`config.mk`:
```
export PLATFORM = ihp-sg13g2
export DESIGN_NAME = seq_shift_add_multiplier
export DESIGN_NICKNAME = d
export VERILOG_FILES = /design/src/rtl/arith_pkg.sv /design/src/rtl/nbit_ripple_adder.sv /design/src/rtl/seq_shift_add_multiplier.sv
export SDC_FILE = /design/constraint.sdc
export NUM_CORES = 1
export LEC_CHECK = 0
export BUFFER_PORTS_ARGS = -buffer_cell sg13g2_buf_2
export CORE_MARGIN = 25
export CORE_UTILIZATION = 56
export DETAILED_ROUTE_END_ITERATION = 8
export GPL_TIMING_DRIVEN = 0
export PLACE_DENSITY = 0.87
export REMOVE_ABC_BUFFERS = 1
export SYNTH_ARGS = -nofsm -noshare
export SYNTH_HDL_FRONTEND = slang
export SYNTH_HIERARCHICAL = 1
export SYNTH_SLANG_ARGS = --single-unit
```
`constraint.sdc`:
```
create_clock -name clk -period 1.43 [get_ports clk]
set_input_delay 0.2145 -clock clk [delete_from_list [all_inputs] [get_ports clk]]
set_output_delay 0.2145 -clock clk [all_outputs]
set_load 0.005 [all_outputs]
```
`src/rtl/arith_pkg.sv`:
```
// Shared arithmetic types for the sequential multiplier slice.
// State encoding and counter sizing helpers.
package arith_pkg;

  typedef enum logic [1:0] {
    IDLE = 2'd0,
    RUN  = 2'd1,
    DONE = 2'd2
  } mult_state_t;

  localparam int DEF_WIDTH = 4;
  localparam int CNT_W     = $clog2(DEF_WIDTH);

  function automatic int cnt_width(input int w);
    return (w < 2) ? 1 : $clog2(w);
  endfunction

endpackage

```
`src/rtl/nbit_ripple_adder.sv`:
```
// Combinational WIDTH-bit ripple-carry adder.
// At WIDTH=4 this is the team's 4-bit ripple adder.
module nbit_ripple_adder #(
  parameter int WIDTH = 4
) (
  input  logic [WIDTH-1:0] x,
  input  logic [WIDTH-1:0] y,
  input  logic             carry_in,
  output logic [WIDTH-1:0] sum,
  output logic             carry_out
);

  // carry ripples LSB to MSB through full-adder cells
  always_comb begin
    logic cy;
    cy  = carry_in;
    sum = '0;
    for (int i = 0; i < WIDTH; i++) begin
      sum[i] = x[i] ^ y[i] ^ cy;
      cy     = (x[i] & y[i]) | (cy & (x[i] ^ y[i]));
    end
    carry_out = cy;
  end

endmodule

```
`src/rtl/seq_shift_add_multiplier.sv`:
```
// Unsigned WIDTH x WIDTH shift-add multiplier reusing one ripple adder.
// One partial-product step per cycle, start/done handshake.
module seq_shift_add_multiplier
  import arith_pkg::*;
#(
  parameter int WIDTH = 4
) (
  input  logic               clk,
  input  logic               rst,
  input  logic               start,
  input  logic [WIDTH-1:0]   a,
  input  logic [WIDTH-1:0]   b,
  output logic               busy,
  output logic               done,
  output logic [2*WIDTH-1:0] product
);

  localparam int CW = cnt_width(WIDTH);
  localparam logic [CW-1:0] LAST = CW'(WIDTH - 1);

  mult_state_t state_q;
  mult_state_t state_d;

  logic [WIDTH-1:0]   mcand_q;
  logic [WIDTH-1:0]   acc_q;
  logic [WIDTH-1:0]   mq_q;
  logic [CW-1:0]      cnt_q;
  logic [2*WIDTH-1:0] product_q;

  logic [WIDTH-1:0] addend;
  logic [WIDTH-1:0] sum;
  logic             carry;
  logic [WIDTH-1:0] step_acc;
  logic [WIDTH-1:0] step_mq;
  logic             last_step;

  assign addend = mq_q[0] ? mcand_q : '0;

  nbit_ripple_adder #(
    .WIDTH (WIDTH)
  ) u_adder (
    .x         (acc_q),
    .y         (addend),
    .carry_in  (1'b0),
    .sum       (sum),
    .carry_out (carry)
  );

  // carry becomes the new acc MSB; sum LSB shifts into mq
  assign step_acc  = {carry, sum[WIDTH-1:1]};
  assign step_mq   = {sum[0], mq_q[WIDTH-1:1]};
  assign last_step = (cnt_q == LAST);

  // next-state decode: IDLE -> RUN -> DONE -> IDLE
  always_comb begin
    state_d = state_q;
    unique case (state_q)
      IDLE:    if (start) state_d = RUN;
      RUN:     if (last_step) state_d = DONE;
      DONE:    state_d = IDLE;
      default: state_d = IDLE;
    endcase
  end

  // state register; reset wins over a same-cycle start
  always_ff @(posedge clk) begin
    if (rst) begin
      state_q <= IDLE;
    end else begin
      state_q <= state_d;
    end
  end

  // operand capture, shift-add step and product load
  always_ff @(posedge clk) begin
    if (rst) begin
      mcand_q   <= '0;
      acc_q     <= '0;
      mq_q      <= '0;
      cnt_q     <= '0;
      product_q <= '0;
    end else begin
      unique case (state_q)
        IDLE: begin
          if (start) begin
            mcand_q <= a;
            mq_q    <= b;
            acc_q   <= '0;
            cnt_q   <= '0;
          end
        end
        RUN: begin
          acc_q <= step_acc;
          mq_q  <= step_mq;
          cnt_q <= cnt_q + 1'b1;
          if (last_step) begin
            product_q <= {step_acc, step_mq};
          end
        end
        default: begin
        end
      endcase
    end
  end

  assign busy    = (state_q != IDLE);
  assign done    = (state_q == DONE);
  assign product = product_q;

endmodule

```
==> Yosys cells after proc, flatten, opt, wreduce, memory -nomap -nowiden <==
Cells that the tools add are included.
{ "op_classes": {"addsub": 1, "muxes": 10, "n_reduce_logical": 7, "bitwise": 17, "eq_ne": 5} }
{ "ops": {"columns": ["operator", "n"], "rows": [
  ["4-bit case mux with 2 select lines", 2],
  ["4-bit 2-to-1 mux", 3],
  ["2-bit case mux with 2 select lines", 2],
  ["2-bit AND reduction", 4],
  ["1-bit AND", 7],
  ["1-bit bitwise XOR", 7],
  ["2-bit 2-to-1 mux", 3],
  ["2-bit == test (second input constant)", 2],
  ["2-bit != test (second input constant)", 2],
  ["2-bit nonzero test", 2],
  ["1-bit OR", 3],
  ["2-bit by 1-bit adder with 2-bit output (second input constant)", 1],
  ["2-bit by 1-bit == test with 1-bit output (second input constant)", 1],
  ["2-bit zero test", 1]
]} }
{ "totals": {"wordCells": 46, "out_inout_bits": 10, "regBits": 24, "in_bits": 11} }

==> Logic depth before layout (Yosys ltp) <==
Gate-level depths: netlist of the first run.
{ "logic_depth": {"depth_word": 9, "mapped_depth": 8, "depth_no_buf": 8} }

==> By module <==
The synthesis of the first run kept the hierarchy.
{ "modules_own_cells": {"columns": ["module", "cells_per_inst", "seq_area_each_um2", "n_inst", "area_each_um2"], "rows": [
  ["seq_shift_add_multiplier", 126, 1175.7, 1, 2184.5],
  ["nbit_ripple_adder", 22, 0.0, 1, 239.5]
]} }

==> Least setup slack after synthesis of the first run <==
Ideal clock, no wire load.
{ "synth_timing": {"path_kind": "reg-to-reg", "from": "register mq_q[0]", "to": "register product_q[6], in the netlist product[6]", "arrival_time_ns": 0.934, "setup_ns": 0.126, "t_required_ns": 1.304, "slack_ns": 0.370, "synth_period_minus_slack_ns": 1.060, "n_path_buf": 0, "path_stages_with_launch": 9, "cell_sequence": "dfrbpq_1 -> and2_1 -> o21ai_1 -> a21oi_2 -> o21ai_1 -> nand2_1 -> xnor2_1 -> nand3_1 -> a21oi_1"} }
{ "synth_between": {"elab_chain_len": 7, "word_cells_on_any_way": 12, "classes_between": "mux (1); bitwise (11)"} }
{ "synth_lines": {"columns": ["element", "line", "source"], "rows": [
  ["from (decl)", "seq_shift_add_multiplier.sv:26", "logic [WIDTH-1:0] mq_q;"],
  ["from (signal assigned)", "seq_shift_add_multiplier.sv:94", "mq_q <= step_mq;"],
  ["4-bit 2-to-1 mux", "seq_shift_add_multiplier.sv:37", "assign addend = mq_q[0] ? mcand_q : '0;"],
  ["via addend[0]", "seq_shift_add_multiplier.sv:30", "logic [WIDTH-1:0] addend;"],
  ["1-bit AND (2 in series)", "nbit_ripple_adder.sv:20", "cy = (x[i] & y[i]) | (cy & (x[i] ^ y[i]));"],
  ["1-bit OR", "nbit_ripple_adder.sv:20", null],
  ["1-bit AND", "nbit_ripple_adder.sv:20", null],
  ["1-bit OR", "nbit_ripple_adder.sv:20", null],
  ["1-bit bitwise XOR", "nbit_ripple_adder.sv:19", "sum[i] = x[i] ^ y[i] ^ cy;"],
  ["via sum[3]", "seq_shift_add_multiplier.sv:31", "logic [WIDTH-1:0] sum;"],
  ["to (signal assigned)", "seq_shift_add_multiplier.sv:97", "product_q <= {step_acc, step_mq};"],
  ["to (decl)", "seq_shift_add_multiplier.sv:28", "logic [2*WIDTH-1:0] product_q;"]
]} }
The timed path passes the listed nets, and every way through them passes these cells.
A chain may end at the register's enable or synchronous reset.

==> Worst setup path after layout of the first run <==
Same ends and word-level chain as after synthesis.

==> summary.txt, run 1 <==
Crit Path Max Fanout -> 5
Most frequent cells in the layout -> o21ai_1, buf_2, dfrbpq_1, tiehi, a21oi_1
Max-cap violations -> 0
Worst Path Buf+Inv -> 0
Commonest non-fill, non-tap cell in the layout -> o21ai_1
RSZ-0062 raised after global routing -> no
R2r setup slk -> 140 ps
Minimum clock period -> 1290 ps
Slew margin rel. -> 91.5%
Register bit total from synthesis -> 24
Sinks on Clock Net -> 24
Largest net degree at the start of global routing -> 9
DRC errors left -> 0
Net switching power -> 203 uW
Row cnt -> 17
CTS Buf Count -> 5
Antenna diodes -> 0
Top cell family by delay on the critical path -> compound AO/OA/AOI/OAI gates
CP startpoint -> mq_q[0]
Min-Delay Path Class -> primary input to flip-flop
Via count -> 1202
Max-fanout violation count -> 0
Root Buffer -> buf_2
FMAX -> 0.772 GHz
Synthesized area per cell -> 16.4 um2
# fillers -> 211
Gr usage total -> 4.85%
LEAKAGE -> 0.0985 uW
Mapped Cells -> 148
Crit-path max cell delay -> 220 ps
IR drop worst, VDD -> 6.44 mV
Initial antenna violation count -> 0
Least-Margin Pin Slew -> 212 ps
Clock power share -> 16.7%
Share of cells above drive strength 1 -> 14.1%
Core box area -> 0.00419 mm2
CTS tree -> built
Remaining antenna violation count -> 0
Global-route wire length before repair -> 7360 um
Worst Skew -> 1.08 ps
Sw Share -> 16.5%
Comb power frac -> 7.6%
Via density -> 5.86
Number of distinct library cells after synthesis -> 27
Worst r2r src -> mq_q[0]
Status -> complete, no violations
Hold-fix buffers, CTS -> 0
Die height -> 116 um
Syn. warnings -> 4
Htree depth -> 2
Wire length per cell -> 22.7 um
Fin. Hold Viols -> 0
Worst path cell trace -> and2_1 > o21ai_1 > a21oi_2 > o21ai_1 > nand2_1 > xnor2_1 > nand3_1 > a21oi_1
CP max-delay cell -> dfrbpq_1
Worst R2R End -> product[6]
Hold Startpoint -> a[2]
Hold Slack -> 182 ps
Initial DRC Count -> 112
Final Wtd Congestion -> 0.465
Worst skew pair latency -> 200 ps
Pwr per Cell Area -> 436 mW/mm2
Synth Cell Area -> 0.00242 mm2
Final setup fails -> 0
# Taps -> 0
Post-DP HPWL -> 3700 um
Area grow syn2layout -> 16.4%
CP arrival -> 1380 ps
Cell mode on critical path -> o21ai_1
Drt pass-1 iters -> 4
Nets@finish -> 218
Clock-pin slew on the worst setup and hold paths -> 70 ps
GRT Residual Overflow -> 0
Vias in the first global route -> 1141
IO Pins -> 21
TNS Setup -> 0 ps
Die Span X -> 116 um
Design internal power -> 1030 uW
Hold Path Sink -> mcand_q[2]
Crit end category -> flip-flop
R2r worst-path depth -> 8
Startpoint types -> flip-flop
Post-Route WL -> 4660 um
Final period util -> 90.5%
Hold Crit Depth -> 3
Sequential cell fraction of total power -> 75.7%
WS Path Type -> flip-flop to flip-flop
I/O Buffers -> 20
Die Area -> 0.0134 mm2
Slew Viols, Final -> 0
Crit path required time -> 1510 ps
Max Buffers Root-to-Sink -> 2
Starting density of the core -> 57.8%
Sequential fraction of the synthesis area -> 48.5%
## sequential cells by signal (all words and copies together) (netlist names)
register	cells
product	8
acc_q	4
mcand_q	4
mq_q	4
cnt_q	2
state_q	2
## kinds of logic after synthesis
group	synth area share [%]
flip-flops	48.5
buffers and inverters	5.99
other	0.599
multiplexers	2.99
XOR/XNOR	4.79
AO/OA/AOI/OAI	19.8
AND/OR/NAND/NOR	17.3
## cells in the mapped netlist (all sizes together)
master	n	area, um2
a21oi	24	223
a22oi	2	21.7
and2	7	63.5
buf	10	134
dfrbpq	24	1180
inv	2	10.9
mux2	4	72.6
nand2	10	76.2
nand2b	2	18.1
nand3	12	109
nand3b	4	50.8
nor2	4	32.7
nor2b	3	30.8
nor3	1	9.07
nor4	1	10.9
o21ai	26	236
or2	2	18.1
tiehi	1	7.26
tielo	1	7.26
xnor2	8	116
## worst reg2reg max path: stages, from the launching register on
cell and delay (ps):
dfrbpq_1 220, and2_1 140, o21ai_1 170, a21oi_2 150, o21ai_1 120, nand2_1 80
xnor2_1 110, nand3_1 110, a21oi_1 80
## stage by stage
step / instance area [um2] / cells / setup WS (ps) / utilization, % / total power, uW
finish: 2820 / 205 / 135 / 67.3 / 1230
global placement: 2660 / 184 / 265 / 63.4 / 1030
floorplan: 2480 / 164 / 369 / - / 1000
CTS: 2810 / 204 / 142 / 67.1 / 1230
global route: 2820 / 205 / 6.11 / 67.3 / 1270
detailed placement: 2770 / 199 / 170 / 66.0 / 1040
## final cells by class
class | instances | area, um2 | area share [%]
flip-flops and latches | 24 | 1180 | 41.7
multi-input cells | 110 | 1090 | 38.6
tie cells | 28 | 203 | 7.20
inverters | 2 | 10.9 | 0.386
repair buffers | 36 | 298 | 10.5
clock buffers | 5 | 45.4 | 1.61
## how the worst max path moves through the flow
stage / slack [ps] / cells past startpoint / to
2_1_floorplan: 370 / 8 / product[6]
3_3_place_gp: 270 / 8 / product[6]
3_5_place_dp: 170 / 8 / product[6]
4_1_cts: 140 / 8 / product[6]
5_1_grt: 6 / 8 / product[6]
6_report: 140 / 8 / product[6]
## power by group through the flow
stage	sequential (uW)	combinational [uW]	clock, uW
2_1_floorplan	950	50.7	0
3_3_place_gp	953	73.5	0
3_5_place_dp	950	90.1	0
4_1_cts	932	90.6	211
5_1_grt	932	104	236
6_report	933	93.1	206
## per-layer routing
metal	GRT usage, %	vias up	wire (um)
Metal5	0	-	0
Metal4	0.0340	0	84
Metal3	6.66	25	1810
Metal2	13.5	555	2760
Metal1	-	622	-
## repair_timing
item / CTS / global route
resized for setup: 0 / 0
endpoints found under the hold margin: 0 / 0
setup endpoints to repair: 0 / 1
setup buffers: 0 / 1
Note: power is estimated with default switching activity, not from simulation.
==> run 2, diff against run 1 <==
SYNTH_HIERARCHICAL = unset   (was 1)
==> run 2 against run 1 <==
  * Fmax shrank 0.65%
  * Synthesized cell count grew 4.1%
  * Utilization grew 3.9 points
  * Power shrank 0.57%
  * Sequential cell count is the same
  * Clock power shrank 2%
  * Hold slack gained 5.6 ps
  * Critical path type unchanged
  * Largest cell class unchanged
  * Highest routed layer is now Metal5
==> summary.txt, run 2 <==
Minimum clock period -> 1300 ps (was 1290 ps)
Least-Margin Pin Slew -> 272 ps (was 212 ps)
Slew Viols, Final -> 0 (unchanged)
Most instantiated library cell after synthesis -> dfrbpq_1 (was o21ai_1)
Vias in the first global route -> 1179 (was 1141)
Worst Skew -> 4.32 ps (was 1.08 ps)
CP startpoint -> state_q[0] (was mq_q[0])
Crit end category -> flip-flop (unchanged)
Global-route wire length before repair -> 7120 um (was 7360 um)
# fillers -> 186 (was 211)
Critical path depth -> 6 (was 8)
Via density -> 5.75 (was 5.86)
Worst r2r src -> state_q[0] (was mq_q[0])
Post_cts resized -> 0 (unchanged)
Wire length per cell -> 21.8 um (was 22.7 um)
Max-fanout violation count -> 0 (unchanged)
Post-synth top area cell -> dfrbpq_1 (unchanged)
Synthesized area per cell -> 15.0 um2 (was 16.4 um2)
Yosys top cell area share -> 51.0% (was 48.5%)
R2r worst-path depth -> 6 (was 8)
Commonest non-fill, non-tap cell in the layout -> buf_2 (was o21ai_1)
Remaining antenna violation count -> 0 (unchanged)
IO Pins -> 21 (unchanged)
Top cells by area, synth -> dfrbpq_1, nand2_1, a21oi_1 (was dfrbpq_1, o21ai_1, a21oi_1)
R2r setup slk -> 130 ps (was 140 ps)
Largest net degree at the start of global routing -> 9 (unchanged)
Initial DRC Count -> 62 (was 112)
Number of distinct library cells after synthesis -> 25 (was 27)
Share of cells above drive strength 1 -> 12.6% (was 14.1%)
I/O Buffers -> 20 (unchanged)
Sinks on Clock Net -> 24 (unchanged)
Sequential fraction of the synthesis area -> 51.0% (was 48.5%)
Post-DP Area -> 0.00265 mm2 (was 0.00277 mm2)
Crit-path max cell delay -> 230 ps (was 220 ps)
Crit Path Max Fanout -> 8 (was 5)
FMAX -> 0.767 GHz (was 0.772 GHz)
Die Area -> 0.0130 mm2 (was 0.0134 mm2)
Syn. warnings -> 1 (was 4)
Row cnt -> 16 (was 17)
Via count -> 1184 (was 1202)
Pwr per Cell Area -> 449 mW/mm2 (was 436 mW/mm2)
Post-route cell area -> 0.00273 mm2 (was 0.00282 mm2)
Main synth FF type -> dfrbpq_1 (unchanged)
Final period util -> 91.1% (was 90.5%)
Fin. Hold Viols -> 0 (unchanged)
CTS Buf Count -> 5 (unchanged)
DRC errors left -> 0 (unchanged)
Worst Path Buf+Inv -> 2 (was 0)
Top cell family by delay on the critical path -> simple AND/OR/NAND/NOR gates (was compound AO/OA/AOI/OAI gates)
Root Buffer -> buf_2 (unchanged)
Synth Cell Area -> 0.00231 mm2 (was 0.00242 mm2)
CP arrival -> 1370 ps (was 1380 ps)
Die Span X -> 114 um (was 116 um)
Gr usage total -> 5.11% (was 4.85%)
Crit path required time -> 1500 ps (was 1510 ps)
TNS Setup -> 0 ps (unchanged)
Drt pass-1 iters -> 4 (unchanged)
Worst skew pair latency -> 200 ps (about the same)
Min-Delay Path Class -> primary input to flip-flop (unchanged)
Initial antenna violation count -> 0 (unchanged)
Register bit total from synthesis -> 24 (unchanged)
Htree depth -> 2 (unchanged)
Slew margin rel. -> 89.1% (was 91.5%)
Hold Crit Depth -> 3 (unchanged)
CTS tree -> built (unchanged)
Nets@finish -> 219 (was 218)
Die height -> 114 um (was 116 um)
Cell mode on critical path -> buf_1 (was o21ai_1)
Core box area -> 0.00383 mm2 (was 0.00419 mm2)
Startpoint types -> flip-flop (unchanged)
Most frequent cells in the layout -> buf_2, dfrbpq_1, tiehi (was o21ai_1, buf_2, dfrbpq_1, tiehi, a21oi_1)
Top post-synthesis cells by count -> dfrbpq_1, nand2_1, a21oi_1, o21ai_1, nor2_1 (was o21ai_1, dfrbpq_1, a21oi_1)
Post-Route WL -> 4480 um (was 4660 um)
RSZ-0062 raised after global routing -> no (unchanged)
Starting density of the core -> 60.2% (was 57.8%)
Final setup fails -> 0 (unchanged)
Clock-pin slew on the worst setup and hold paths -> 70 ps (about the same)
Mapped Cells -> 154 (was 148)
Hold Slack -> 187 ps (was 182 ps)
Hold Startpoint -> b[3] (was a[2])
Status -> complete, no violations (unchanged)
Worst path cell trace -> buf_1 > nor2b_1 > and3_1 > buf_1 > nand3_1 > o21ai_1 (was and2_1 > o21ai_1 > a21oi_2 > o21ai_1 > nand2_1 > xnor2_1 > nand3_1 > a21oi_1)
Max reg flops -> 8 (unchanged)
WS Path Type -> flip-flop to flip-flop (unchanged)
Max-cap violations -> 0 (unchanged)
CP max-delay cell -> nor2b_1 (was dfrbpq_1)
IR drop worst, VDD -> 3.47 mV (was 6.44 mV)
Area grow syn2layout -> 18.2% (was 16.4%)
Final Wtd Congestion -> 0.526 (was 0.465)
Max Buffers Root-to-Sink -> 2 (unchanged)
Antenna diodes -> 0 (unchanged)
# Taps -> 0 (unchanged)
LEAKAGE -> 0.0805 uW (was 0.0985 uW)
Post-DP HPWL -> 3470 um (was 3700 um)
GRT Residual Overflow -> 0 (unchanged)
## run 2: changes by cell type in the layout (fill, tap and decap cells not counted), sizes merged, moves of 5 or more
cell / previous run / this run
a21oi: 24 / 17
inv: 2 / 8
and2: 7 / 1
buf: 41 / 36
nor3: 1 / 7
o21ai: 26 / 17
xnor2: 8 / 2
nand2: 10 / 23
nor2: 4 / 14
## run 2: area by class of cell
cell class / count / area, um2 / area share [%]
Timing Repair Buffer: 31 / 269 / 9.85
Sequential cell: 24 / 1180 / 43.1
Inverter: 8 / 43.5 / 1.60
Clock buffer: 5 / 45.4 / 1.66
Tie cell: 24 / 174 / 6.39
Multi-Input combinational cell: 114 / 1020 / 37.4
## run 2: worst register-to-register path: stages, from the launching register on
cell,delay (ps)
dfrbpq_1,190
buf_1,160
nor2b_1,230
and3_1,190
buf_1,180
nand3_1,120
o21ai_1,90
## run 2: power breakdown
group | switching [uW] | total (uW) | internal (uW)
sequential | 12.0 | 936 | 924
combinational | 55.7 | 86.7 | 31.0
clock | 132 | 202 | 70.1
total | 200 | 1220 | 1020
## run 2: logic make-up after synthesis
kind of cell / Yosys count / synth area share [%]
XOR/XNOR: 3 / 1.89
flip-flops: 24 / 51.0
AND/OR/NAND/NOR: 73 / 26.9
other: 1 / 0.315
buffers and inverters: 15 / 4.56
AO/OA/AOI/OAI: 38 / 15.3
## run 2: metal layers
layer | routed length, um | up-vias | global-route usage [%]
Metal5 | 13 | - | 0
Metal4 | 154 | 2 | 0
Metal3 | 2010 | 32 | 7.70
Metal2 | 2300 | 520 | 13.4
Metal1 | - | 630 | -
## run 2: through the flow
stage / setup WS, ps / utilization [%] / power, uW / cells
5_1_grt: 8.49 / 71.1 / 1260 / 206
3_5_place_dp: 75.9 / 69.2 / 1040 / 198
3_3_place_gp: 129 / 67.7 / 1030 / 190
4_1_cts: 58.8 / 70.4 / 1230 / 203
6_report: 127 / 71.1 / 1220 / 206
2_1_floorplan: 370 / - / 999 / 170
## run 2: path summary, 6_finish.rpt
check / to
worst max-delay path: product[7]
worst min-delay path: mq_q[3]
worst min register to register: product[7]
worst max register to register: product[7]
## run 2: repair_timing
action | 4_1_cts | 5_1_grt
hold endpoints to repair | 0 | 0
setup buffers | 0 | 3
hold buffers | 0 | 0
endpoints found under the setup margin | 0 | 2
